**src/rtl/gpu_cmd_pkg.sv**
```systemverilog
// gpu_cmd_pkg: command word field layout and type/target codes shared by the GPU command path.
package gpu_cmd_pkg;
   localparam int TYPE_W = 2;
   localparam int MEM_W  = 2;
   // Fields are placed from the command MSB down: type at [CMD_W-1 -: TYPE_W], memory target just below.
   localparam int TYPE_OFS = 1;
   localparam int MEM_OFS  = 3;
   localparam logic [TYPE_W-1:0] CMD_RESET = 2'b00;
   localparam logic [TYPE_W-1:0] CMD_READ  = 2'b01;
   localparam logic [TYPE_W-1:0] CMD_WRITE = 2'b10;
   localparam logic [TYPE_W-1:0] CMD_RSVD  = 2'b11;
   localparam logic [MEM_W-1:0]  MEM_RAM   = 2'b00;
   localparam logic [MEM_W-1:0]  MEM_FLASH = 2'b01;
   localparam logic [MEM_W-1:0]  MEM_VRAM  = 2'b10;
   localparam logic [MEM_W-1:0]  MEM_REG   = 2'b11;
endpackage

```
**src/rtl/cmd_fifo.sv**
```systemverilog
// cmd_fifo: synchronous FIFO with independent occupancy counter; a full FIFO refuses pushes even on a pop edge.
module cmd_fifo #(
   parameter int W     = 32,
   parameter int DEPTH = 8,
   localparam int AW   = $clog2(DEPTH),
   localparam int LW   = AW + 1
) (
   input  logic          clk,
   input  logic          rst,
   input  logic          push_i,
   input  logic          pop_i,
   input  logic [W-1:0]  wdata_i,
   output logic [W-1:0]  rdata_o,
   output logic [LW-1:0] level_o,
   output logic          full_o,
   output logic          empty_o
);
   logic [W-1:0]  mem_q [DEPTH];
   logic [AW-1:0] wr_ptr_q, rd_ptr_q;
   logic [LW-1:0] level_q, level_d;
   logic          wr_en, rd_en;
   assign full_o  = level_q == LW'(DEPTH);
   assign empty_o = level_q == '0;
   assign wr_en   = push_i && !full_o;
   assign rd_en   = pop_i && !empty_o;
   assign level_d = level_q + LW'(wr_en) - LW'(rd_en);
   assign rdata_o = mem_q[rd_ptr_q];
   assign level_o = level_q;
   always_ff @(posedge clk) if (wr_en) mem_q[wr_ptr_q] <= wdata_i;
   always_ff @(posedge clk or posedge rst) begin
      if (rst) begin
         wr_ptr_q <= '0;
         rd_ptr_q <= '0;
         level_q  <= '0;
      end else begin
         if (wr_en) wr_ptr_q <= wr_ptr_q + AW'(1);
         if (rd_en) rd_ptr_q <= rd_ptr_q + AW'(1);
         level_q <= level_d;
      end
   end
endmodule

```
**src/rtl/command_queue_ctrl.sv**
```systemverilog
// command_queue_ctrl: command FIFO in front of the GPU with registered issue and block-offset run tagging.
// Define CMD_FILTER_EN to pop reserved-type commands without issuing them.
module command_queue_ctrl
   import gpu_cmd_pkg::*;
#(
   parameter int CMD_W    = 16,
   parameter int DATA_W   = 16,
   parameter int DEPTH    = 8,
   parameter int OFFSET_W = 12
) (
   input  logic                   pipelineClk,
   input  logic                   rst,
   input  logic                   inValid,
   input  logic [CMD_W-1:0]       inCommand,
   input  logic [DATA_W-1:0]      inData,
   input  logic                   gpuBusy,
   output logic                   inReady,
   output logic                   gpuValid,
   output logic [CMD_W-1:0]       gpuCommand,
   output logic [DATA_W-1:0]      gpuData,
   output logic [OFFSET_W-1:0]    gpuOffset,
   output logic [$clog2(DEPTH):0] level,
   output logic                   overflow
);
   logic [CMD_W+DATA_W-1:0] head;
   logic [CMD_W-1:0]        head_cmd;
   logic                    full, empty, pop, drop, issue, run;
   logic                    valid_q, last_vld_q, ovf_q;
   logic [CMD_W-1:0]        cmd_q;
   logic [DATA_W-1:0]       data_q;
   logic [OFFSET_W-1:0]     offset_q;
   cmd_fifo #(.W(CMD_W + DATA_W), .DEPTH(DEPTH)) u_fifo (
      .clk     (pipelineClk),
      .rst     (rst),
      .push_i  (inValid),
      .pop_i   (!gpuBusy),
      .wdata_i ({inCommand, inData}),
      .rdata_o (head),
      .level_o (level),
      .full_o  (full),
      .empty_o (empty)
   );
   assign head_cmd = head[CMD_W+DATA_W-1:DATA_W];
   assign pop      = !gpuBusy && !empty;
`ifdef CMD_FILTER_EN
   assign drop = head_cmd[CMD_W-1 -: TYPE_W] == CMD_RSVD;
`else
   assign drop = 1'b0;
`endif
   assign issue = pop && !drop;
   // gpuCommand only changes on issue, so it doubles as the last-issued command for run tracking.
   assign run   = last_vld_q && head_cmd == cmd_q;
   always_ff @(posedge pipelineClk or posedge rst) begin
      if (rst) begin
         valid_q    <= 1'b0;
         last_vld_q <= 1'b0;
         ovf_q      <= 1'b0;
         cmd_q      <= '0;
         data_q     <= '0;
         offset_q   <= '0;
      end else begin
         valid_q <= issue;
         if (issue) begin
            cmd_q      <= head_cmd;
            data_q     <= head[DATA_W-1:0];
            offset_q   <= run ? offset_q + OFFSET_W'(1) : '0;
            last_vld_q <= 1'b1;
         end
         if (inValid && full) ovf_q <= 1'b1;
      end
   end
   assign inReady    = !full;
   assign gpuValid   = valid_q;
   assign gpuCommand = cmd_q;
   assign gpuData    = data_q;
   assign gpuOffset  = offset_q;
   assign overflow   = ovf_q;
endmodule

```
**config.mk**
```make
export PLATFORM = asap7
export DESIGN_NAME = command_queue_ctrl
export DESIGN_NICKNAME = d
export VERILOG_FILES = /design/src/rtl/gpu_cmd_pkg.sv /design/src/rtl/cmd_fifo.sv /design/src/rtl/command_queue_ctrl.sv
export SDC_FILE = /design/constraint.sdc
export NUM_CORES = 1
export LEC_CHECK = 0
export BUFFER_PORTS_ARGS = -buffer_cell BUFx2_ASAP7_75t_R
export CAP_MARGIN = 5
export CORE_MARGIN = 2.5
export CORE_UTILIZATION = 65
export CORNER = TC
export DETAILED_ROUTE_END_ITERATION = 8
export GPL_TIMING_DRIVEN = 0
export HOLD_SLACK_MARGIN = 8.0
export PLACE_DENSITY = 0.83
export SYNTH_ARGS = -nofsm -noshare
export SYNTH_HDL_FRONTEND = slang
export SYNTH_HIERARCHICAL = 1
export SYNTH_MINIMUM_KEEP_SIZE = 0
export SYNTH_SLANG_ARGS = --single-unit
```
**constraint.sdc**
```tcl
# times in ps, capacitances in fF
create_clock -name pipelineClk -period 610 [get_ports pipelineClk]
set_clock_uncertainty 5 [all_clocks]
set_input_delay 91.5 -clock pipelineClk [delete_from_list [all_inputs] [get_ports pipelineClk]]
set_output_delay 91.5 -clock pipelineClk [all_outputs]
set_load 0.5 [all_outputs]
```
* Yosys cells after proc, flatten, opt, wreduce, memory -nomap -nowiden
Memories as Yosys holds them, arrays and structs flattened.
Cells that the tools add are included.
W data, S select, Z words.
** Word-level totals
- Input port bits :: 36
- Output and inout port bits :: 51
- Memories :: 1
- Bits in registers :: 57
- RAM bits :: 256
- Word-level logic and storage cells :: 28
** Cells by class
- Reduce and logical (&&, ||, !) cells :: 8
- Muxes and demuxes :: 3
- Add/subtract/negate cells :: 5
- Equality and inequality tests :: 2
** Memories
- u_fifo.mem_q :: words 8, width 32, read ports 1, clocked after memory_dff 0, write ports 1, line cmd_fifo.sv:18 : logic [W-1:0] mem_q [DEPTH];
** Operators with widths (number)
- $eq A16 B16 Y1 :: 1
- $add A12 B1 Y12 const B :: 1
- $mux W12 :: 1
- $add A3 B1 Y3 const B :: 2
- $add A4 B1 Y4 :: 1
- $eq A4 B4 Y1 const B :: 1
- $logic_and A1 B1 Y1 :: 4
- $logic_not A4 Y1 :: 1
- $sub A4 B1 Y4 :: 1
- $logic_not A1 Y1 :: 3
- $mux W1 :: 2

* Longest topological paths before layout
Gate-level depths: netlist (run 1).
- Depth after elaboration :: 5
- Depth in mapped cells :: 13
- Gate-level depth less buffers :: 9

* Hierarchy
The synthesis (run 1) kept the hierarchy.
** By module, submodules not included
- cmd_fifo :: instances 1, cells each 1554, sequential area each 78.440 µm², area each 189.642 µm²
- command_queue_ctrl :: instances 1, cells each 231, sequential area each 17.817 µm², area each 33.636 µm²

* Worst setup path after synthesis (run 1)
No wires, ideal clock.
- Kind :: reg-to-reg
- Start :: register u_fifo.rd_ptr_q[0]
- End :: register offset_q[6], in the netlist gpuOffset[6]
- Period minus slack after synthesis :: 431.5 ps
- Setup slack :: 178.5 ps
- Data required time :: 584.0 ps
- Setup time :: 21.0 ps
- Stages on the path, launching flop included :: 13
- Path buffers :: 5
- Arrival :: 405.5 ps
- Cells stage by stage :: DFFASRHQNx1 > BUFx2 > BUFx3 > BUFx2 > BUFx2 > AO21x1 > OA21x2 > XOR2x2 > AND5x1 > AND4x1 > AO31x2 > BUFx2 > AND3x1
** On the way
- Word-level cells in the longest chain between the ends :: 4
** RTL lines
- from (decl) :: line cmd_fifo.sv:19 : logic [AW-1:0] wr_ptr_q, rd_ptr_q;
- from (signal assigned) :: line cmd_fifo.sv:37 : if (rd_en) rd_ptr_q <= rd_ptr_q + AW'(1);
- $mem_v2 Z8 W32
- net head[23] :: line command_queue_ctrl.sv:25 : logic [CMD_W+DATA_W-1:0] head;
- $eq A16 B16 Y1 :: line command_queue_ctrl.sv:52 : assign run = last_vld_q && head_cmd == cmd_q;
- $logic_and A1 B1 Y1 :: line command_queue_ctrl.sv:52
- $mux W12 :: line command_queue_ctrl.sv:66 : offset_q <= run ? offset_q + OFFSET_W'(1) : '0;
- to (signal assigned) :: line command_queue_ctrl.sv:66
- to (decl) :: line command_queue_ctrl.sv:31 : logic [OFFSET_W-1:0] offset_q;
The timed path passes the listed nets, and every way through them passes these cells.
A chain may end at the register's enable or synchronous reset.

* Final worst setup path (run 1)
Same ends and word-level chain as after synthesis.

==> flow_summary.toml, run 1 <==
[cts]
cts_resized = 0
cts_setup_buffers = 0
cts_tree = "built"
htreeDepth = 2
clock_latency_ps = 97
clk_pin_slew_ps = 15
numCtsBuffers = 38
root_buffer = "BUFx4"
clk_path_buf_depth = 3
cts_sinks = 313

[die]
rows = 67
initial_core_util = 0.668
die_w_um = 23.5
io_pins = 87
chipHeight_um = 23.5
fp.coreArea_sq_um = 334
dieArea_sq_um = 554

[timing]
slew_headroom = 0.598
hold_viol_final = 0
tightest_slew_ps = 129
whs_ps = 23.2
timing.fmax_ghz = 2.06
setup_viol = 0
post-route-min-period_ps = 485
rsz0062_at_grt = "no"
min_period_over_period = 0.796
finalWorstSetupSlack_ps = 125
finalMaxSlewViolations = 0
fin_tns_setup_ps = 0

[detailed_routing]
wl_m3_um = 2570
drcViolationCount = 0
wire_per_inst_um = 2.57
wl_m2_um = 1870
wl_m4_um = 851
postRouteAntennaNets = 0
dr_total_vias = 16700
drtIter0Drc = 286
wl_um = 5480
vias_per_cell = 7.85
dr.pass1.iters = 4

[job]
maxCapViolCount = 0

[synth]
ys.flop_type = "DFFHQNx1"
synth_xor_xnor_area_share = 0.0137
synth_area_sq_um = 223
synth-seq-area-share = 0.431
synth_top_area_frac = 0.334
yosys_register_bits = 313
yosys_warnings = 33
syn_inst = 1785
async_flop_share = 0.182
synthTopCellsByArea = "DFFHQNx1 (33%), DFFASRHQNx1 (9.7%), AO21x1 (7.2%), AO21x2 (6.2%), INVx1 (5.6%)"
synth-compound-area-share = 0.244
synth-simple-area-share = 0.195
avgSynthCellArea_sq_um = 0.125
ys_types = 35
synth_top_cell_by_area = "DFFHQNx1"
synth_fa_ha_area_frac = 0.000914
synth_comb_area_leader = "compound AO/OA/AOI/OAI gates"

[placed_design]
dp_hpwl_um = 3960
post-place-ws_ps = 134
io_buffer_count = 86
globalplace.congestion = 0.601
dpl_cell_area_sq_um = 236
dpl.cell_count = 2061

[hold_path]
hp-class = "input port to register"

[final_layout]
layout_commonest_cell = "INVx1"
finalCoreUtilization = 0.735
syn2layout_area_growth_pct = 10.0
layout_common_cells = "INVx1 (286), DFFHQNx1 (256), BUFx2 (203), AO21x1 (184), AND3x1 (140)"
nNetsFinal = 2006
layout-drive-gt1-share = 0.324
diodes = 0
fin_area_sq_um = 246
stdcell_count = 2131

[grt]
grt_max_degree = 27
grt_pass1_wl_um = 8180
grt-ovfl-total = 0
grt_pass1_vias = 15100
grt_usage = 0.115

[setup_path]
path_class = "register to register"
required_ps = 681
worstPathArrival_ps = 556
startpoint_type = "register"
crit_path_end_kind = "register"
crit_fanout = 10

[status]
status = "finished, final reports clean"

[pwr]
vdd_drop_max_mv = 4.04
powerDensity_nw_per_um2 = 14500
power_leakage_nw = 202
p_total_mw = 3.57
## worst max-delay path: stages, from the launching register on
cell	delay [ps]
DFFASRHQNx1	56
BUFx2	34
BUFx3	34
BUFx2	39
BUFx2	41
AO21x1	28
OA21x2	26
XOR2x2	33
AND5x1	40
AND4x1	35
AO31x2	26
BUFx2	31
AND3x1	29
## worst paths after layout
kind	startpoint	endpoint	slack [ps]	depth (start not counted)
max in group asynchronous	rst	gpuData[4]	480	4
hold / removal	inCommand[13]	u_fifo/mem_q[3][29]	23	2
min in group asynchronous	rst	u_fifo/level_o[1]	26	3
setup reg to reg	u_fifo/rd_ptr_q[0]	gpuOffset[6]	125	12
setup / recovery	u_fifo/rd_ptr_q[0]	gpuOffset[6]	125	12
hold reg to reg	u_fifo/mem_q[5][29]	u_fifo/mem_q[5][29]	49	1
## repair_timing
item / in CTS / in global routing
endpoints found under the hold margin: 12 / 0
setup endpoints to repair: 0 / 0
hold buffers: 2 / 0
## synthesized netlist by cell type (10+ instances only)
library cell / instances
BUFx6f: 28
OA211x2: 101
AND4x1: 69
OR3x1: 73
INVx1: 286
BUFx3: 13
BUFx2: 101
AND3x1: 140
XNOR2x2: 10
DFFASRHQNx1: 57
AO21x2: 136
OA21x2: 67
NOR2x1: 66
NAND2x1: 109
DFFHQNx1: 256
AO21x1: 184
AOI21x1: 38
## cell type report
type	instances	area, sq um
plain buffers	148	13.3
clock buffers	65	9.07
clock inverters	3	0.190
fillers	1744	88.5
inverters	286	12.5
multi-input cells	1036	101
flip-flops and latches	313	96.3
well taps	134	3.91
tie cells	57	2.49
repair buffers	89	6.74
## registers in the layout, indices dropped and copies added, names as in the netlist, 3 cells and up
name	flops
gpuCommand	16
u_fifo/level_o	4
gpuData	16
gpuOffset	12
u_fifo/mem_q	256
u_fifo/rd_ptr_q	3
u_fifo/wr_ptr_q	3
## kinds of logic (layout without fill, tap and decap cells)
kind of cell | Yosys count | after routing
compound gates | 536 | 536
xor+xnor | 19 | 19
fa+ha+maj | 1 | 1
buf+inv | 434 | 591
flops | 313 | 313
other cells | 2 | 57
simple gates | 480 | 480
## layer usage
metal	GRT usage	share of wire	vias up
M1	-	-	6270
M2	0.266	0.34	8898
M4	0.0353	0.16	146
M7	0	0	-
M6	0	0.00055	0
M5	0.0284	0.035	2
M3	0.228	0.47	1422
## power breakdown
part	switching [mW]	internal [mW]	leakage [nW]
registers	0.167	1.11	68.6
logic	0.893	0.910	121
clock network	0.218	0.270	11.8
total	1.28	2.29	202
(Power assumes the default switching activity.)
==> inputs of run 2 (changes only) <==
--- a/config.mk
+++ b/config.mk
@@ -5,15 +5,16 @@
 export SDC_FILE = /design/constraint.sdc
 export NUM_CORES = 1
 export LEC_CHECK = 0
+export ABC_AREA = 1
 export BUFFER_PORTS_ARGS = -buffer_cell BUFx2_ASAP7_75t_R
 export CAP_MARGIN = 5
 export CORE_MARGIN = 2.5
-export CORE_UTILIZATION = 65
+export CORE_UTILIZATION = 55
 export CORNER = TC
 export DETAILED_ROUTE_END_ITERATION = 8
 export GPL_TIMING_DRIVEN = 0
 export HOLD_SLACK_MARGIN = 8.0
-export PLACE_DENSITY = 0.83
+export PLACE_DENSITY = 0.75
 export SYNTH_ARGS = -nofsm -noshare
 export SYNTH_HDL_FRONTEND = slang
 export SYNTH_HIERARCHICAL = 1
==> constraint.sdc (replaced) <==
# times in ps, capacitances in fF
create_clock -name pipelineClk -period 420 [get_ports pipelineClk]
set_clock_uncertainty 5 [all_clocks]
set_input_delay 63 -clock pipelineClk [delete_from_list [all_inputs] [get_ports pipelineClk]]
set_output_delay 63 -clock pipelineClk [all_outputs]
set_load 0.5 [all_outputs]
==> run 2 against run 1 <==
  * Largest cell class unchanged
  * Register-to-register slack worse by 110 ps
  * Die area rose by 10%
  * Critical endpoint is now gpuOffset[1]
  * Cell area decreased by 1.9%
  * Global-route usage shrank 2.1 points
  * Critical path depth increased by 1
==> flow_summary.toml, run 2 <==
[die]
rows = 72
initial_core_util = 0.559
die_w_um = 24.7
fp.coreArea_sq_um = 381
io_pins = 87
dieArea_sq_um = 609
chipHeight_um = 24.7

[cts]
cts_tree = "built"
clk_path_buf_depth = 3
cts_sinks = 313
htreeDepth = 2
clk_pin_slew_ps = 15
root_buffer = "BUFx4"
numCtsBuffers = 38
clock_latency_ps = 98

[synth]
yosys_register_bits = 313
syn_inst = 1552
yosysMostFrequentCell = "AO21x1"
synthTopCellsByArea = "DFFHQNx1 (35%), AO21x1 (15%), NAND2x1 (13%), OA21x2 (12%), DFFASRHQNx1 (10%)"
async_flop_share = 0.182
ys.flop_type = "DFFHQNx1"
synth_commonest_cells = "AO21x1 (356), NAND2x1 (313), DFFHQNx1 (256), OA21x2 (256), INVx1 (63)"
avgSynthCellArea_sq_um = 0.137
synth-seq-area-share = 0.452
yosys_warnings = 33
synth_top_area_frac = 0.350
synth_top_cell_by_area = "DFFHQNx1"
ys_types = 31
synth_area_sq_um = 213

[grt]
grt_max_degree = 32
grt_pass1_vias = 13200
grt-ovfl-total = 0
grt_pass1_wl_um = 7320
grt_usage = 0.0933

[timing]
setup_viol = 0
post-route-min-period_ps = 410
finalMaxSlewViolations = 0
whs_ps = 12.4
tightest_slew_ps = 115
hold_viol_final = 0
rsz0062_at_grt = "no"
min_period_over_period = 0.976
slew_headroom = 0.642
fin_tns_setup_ps = 0
finalWorstSetupSlack_ps = 10.2
timing.fmax_ghz = 2.44

[setup_path]
required_ps = 493
worstPathArrival_ps = 482
crit_path_end_kind = "register"
path_class = "register to register"
startpoint_type = "register"
crit_fanout = 10

[placed_design]
post-place-ws_ps = -8.58
dpl.cell_count = 1838
io_buffer_count = 86
dpl_cell_area_sq_um = 226
dp_hpwl_um = 3340
globalplace.congestion = 0.569

[final_layout]
regMostFlops = "u_fifo/mem_q"
finalCoreUtilization = 0.632
layout-drive-gt1-share = 0.354
fillers = 2075
multi_input_area_sq_um = 101
largest_reg_flops = 256
fin_area_sq_um = 241
stdcell_count = 1974
syn2layout_area_growth_pct = 13.1
regArea_sq_um = 96.3
layout_common_cells = "AO21x1 (356), NAND2x1 (311), OA21x2 (256), DFFHQNx1 (256), BUFx2 (211)"
diodes = 0
nNetsFinal = 1843
layout_commonest_cell = "AO21x1"

[detailed_routing]
wl_um = 4860
wire_per_inst_um = 2.46
dr.pass1.iters = 4
drtIter0Drc = 248
vias_per_cell = 7.46
drcViolationCount = 0
postRouteAntennaNets = 0
dr_total_vias = 14700

[job]
maxCapViolCount = 0

[pwr]
power_leakage_nw = 200
p_total_mw = 5.00
vdd_drop_max_mv = 6.26
powerDensity_nw_per_um2 = 20700

[hold_path]
hp-class = "input port to async pin"

[status]
status = "finished, final reports clean"
run 2: logic make-up after synthesis:
kind of cell,Yosys count,synth area share
AOI/OAI and AO/OA,631,0.280
xor gates and xnor gates,22,0.0168
adders and majority gates,1,0.000958
DFF,313,0.452
buffers and inverters,177,0.0743
other,2,0.000411
and+or+nand+nor,406,0.176
run 2: where the power goes:
group | switching [mW] | internal, mW
combinational | 1.12 | 1.31
clock | 0.308 | 0.373
sequential | 0.298 | 1.58
run 2: path summary, 6_finish.rpt:
path	start	to	slack (ps)	cells past startpoint
max in group asynchronous	rst	gpuOffset[11]	309	5
setup reg to reg	u_fifo/rd_ptr_q[0]	gpuOffset[1]	10	13
hold / removal	rst	overflow	12	4
setup / recovery	u_fifo/rd_ptr_q[0]	gpuOffset[1]	10	13
min in group pipelineClk	inData[4]	u_fifo/mem_q[5][4]	15	3
hold reg to reg	last_vld_q	last_vld_q	52	1
run 2: worst max-delay path, cell delays in order, from the launching register on:
cell and delay (ps):
DFFASRHQNx1 79, BUFx6f 33, BUFx2 36, AO21x1 29, AO21x1 22, AO21x1 22, NAND2x1 26, INVx1 17
AOI22x1 18, NAND2x1 13, NOR3x1 16, AOI21x1 20, BUFx12 34, NOR2x2 10
run 2: layout make-up:
class                   count  share of cell area
multi-input cells        1060               0.419
flip-flops and latches    313               0.400
repair buffers            159              0.0495
well taps                 144              0.0174
clock buffers              63              0.0360
inverters                  71              0.0138
tie cells                  57              0.0103
clock inverters             1            0.000303
plain buffers             106              0.0540
run 2: layer usage:
metal / global-route usage / routed length (um) / vias up
M1: - / - / 5586
M7: 0 / 0 / -
M5: 0.0216 / 127 / 0
M4: 0.0265 / 560 / 119
M2: 0.221 / 1860 / 8117
M6: 0 / 0 / 0
M3: 0.184 / 2300 / 897
run 2: timing repair:
item / in CTS / in global routing
endpoints found under the setup margin: 10 / 12
hold buffers: 43 / 27
cloned: 0 / 1
setup buffers: 1 / 0
pin swaps: 1 / 3
gates resized for setup: 6 / 25
endpoints found under the hold margin: 284 / 154
==> inputs of run 3 (changes only) <==
--- a/config.mk
+++ b/config.mk
@@ -8,7 +8,7 @@
 export ABC_AREA = 1
 export BUFFER_PORTS_ARGS = -buffer_cell BUFx2_ASAP7_75t_R
 export CAP_MARGIN = 5
-export CORE_MARGIN = 2.5
+export CORE_MARGIN = 1
 export CORE_UTILIZATION = 55
 export CORNER = TC
 export DETAILED_ROUTE_END_ITERATION = 8
==> run 3 against run 2 <==
  * Cell count up 0.46%
  * Sequential power is essentially flat
  * First-iteration DRC count is 15% lower
  * Setup slack better by 5.8 ps
  * Wire length is 2.1% lower
  * Utilization rose by 0.29 points
  * Global-route usage is 2.7 points higher
  * Via count is 0.71% lower
==> flow_summary.toml, run 3 (synthesized netlist as in run 2, its figures left out) <==
[detailed_routing]
wire_per_inst_um = 2.40
drcViolationCount = 0
dr_total_vias = 14600
wl_um = 4750
vias_per_cell = 7.37
drtIter0Drc = 212
dr.pass1.iters = 4
wl_m2_um = 1900
postRouteAntennaNets = 0
wl_m4_um = 486
wl_m3_um = 2280

[timing]
post-route-min-period_ps = 404
slew_headroom = 0.683
min_period_over_period = 0.962
finalWorstSetupSlack_ps = 16.0
setup_viol = 0
fin_tns_setup_ps = 0
whs_ps = 14.5
finalMaxSlewViolations = 0
hold_viol_final = 0
tightest_slew_ps = 102
timing.fmax_ghz = 2.48

[final_layout]
syn2layout_area_growth_pct = 13.6
diodes = 0
finalCoreUtilization = 0.635
regMostFlops = "u_fifo/mem_q"
largest_reg_flops = 256
nNetsFinal = 1849
layout-drive-gt1-share = 0.357
layout_common_cells = "AO21x1 (356), NAND2x1 (310), OA21x2 (256), DFFHQNx1 (256), BUFx2 (210)"
fillers = 2052
stdcell_count = 1983
layout_commonest_cell = "AO21x1"

[placed_design]
post-place-ws_ps = -6.73
io_buffer_count = 86
dp_hpwl_um = 3240
dpl.cell_count = 1838
globalplace.congestion = 0.591

[pwr]
vdd_drop_max_mv = 5.94
powerDensity_nw_per_um2 = 20800
seqPwrFrac = 0.374
p_switching_mw = 1.74
internal_power_mw = 3.29
clockPowerShare = 0.139
switching_share = 0.345
power_frac_comb = 0.486
power_leakage_nw = 202

[grt]
grt_pass1_wl_um = 7260
grt_max_degree = 32
grt_pass1_vias = 13400
grt-ovfl-total = 0
grt_usage = 0.120

[cts]
root_buffer = "BUFx4"
numCtsBuffers = 39
clk_pin_slew_ps = 15
clk_path_buf_depth = 3
cts_tree = "built"
cts_sinks = 313
clock_latency_ps = 99
htreeDepth = 2

[job]
maxCapViolCount = 0

[die]
initial_core_util = 0.559
chipHeight_um = 21.7
die_w_um = 21.7
rows = 72
dieArea_sq_um = 470
io_pins = 87
fp.coreArea_sq_um = 381

[setup_path]
path_class = "register to register"
crit_fanout = 10
required_ps = 504
crit_path_end_kind = "register"
startpoint_type = "register"
worstPathArrival_ps = 488

[status]
status = "finished, final reports clean"

[hold_path]
hp-class = "input port to register"
[run 3: changes by cell type in the layout (fill, tap and decap cells not counted), sizes merged]
cell and change:
BUF +9
[run 3: area by class of cell]
type | count | area, sq um | area share
clock inverters | 1 | 0.0437 | 0.000181
clock buffers | 67 | 9.14 | 0.0378
flip-flops and latches | 313 | 96.3 | 0.398
tie cells | 57 | 2.49 | 0.0103
repair buffers | 164 | 12.3 | 0.0508
inverters | 71 | 3.32 | 0.0137
plain buffers | 106 | 13.3 | 0.0548
well taps | 144 | 4.20 | 0.0173
multi-input cells | 1060 | 101 | 0.417
[run 3: metal layers]
layer / up-vias / global-route usage / share of wire
M7: - / 0 / 0
M6: 0 / 0 / 0
M5: 0 / 0.0209 / 0.019
M4: 88 / 0.0304 / 0.10
M3: 857 / 0.241 / 0.48
M2: 8067 / 0.295 / 0.40
M1: 5602 / - / -
[run 3: repair_timing]
| action | CTS | global route |
|---|---|---|
| pin swaps | 0 | 5 |
| gates cloned | 0 | 1 |
| setup endpoints to repair | 10 | 10 |
| setup buffers | 1 | 2 |
| gates resized for setup | 7 | 36 |
| endpoints found under the hold margin | 284 | 161 |
| hold buffers | 50 | 23 |
[run 3: metrics by stage]
stage	total power, mW	instance area, sq um
finish	5.03	242
global route	5.19	242
CTS	4.99	239
detailed placement	4.29	226
global placement	4.26	226
floorplan	3.92	215
[run 3: critical path, stage by stage (launching register included)]
cell         delay, ps
DFFASRHQNx1         68
BUFx4f              33
BUFx3               31
AO21x1              26
AO21x1              23
AO21x1              25
NAND2x1             23
XNOR2x1             29
NOR2x1              17
NAND2x1             17
NOR3x1              17
AOI21x1             27
BUFx12              36
NOR2x2              10
[run 3: worst paths after layout]
kind,start,to,slack (ps),cells after the start
worst max-delay path,u_fifo/rd_ptr_q[1],gpuOffset[1],16,13
worst min-delay path,gpuBusy,last_vld_q,14,4
worst max register to register,u_fifo/rd_ptr_q[1],gpuOffset[1],16,13
worst min register to register,last_vld_q,last_vld_q,53,1
max in group asynchronous,rst,gpuOffset[10],296,6
min in group asynchronous,rst,gpuData[1],28,5
[run 3: power by group through the flow]
stage / combinational [mW] / sequential [mW] / clock, mW
floorplan: 2.05 / 1.87 / 0
global placement: 2.36 / 1.90 / 0
detailed placement: 2.38 / 1.91 / 0
CTS: 2.41 / 1.88 / 0.705
global route: 2.55 / 1.90 / 0.736
finish: 2.45 / 1.88 / 0.701
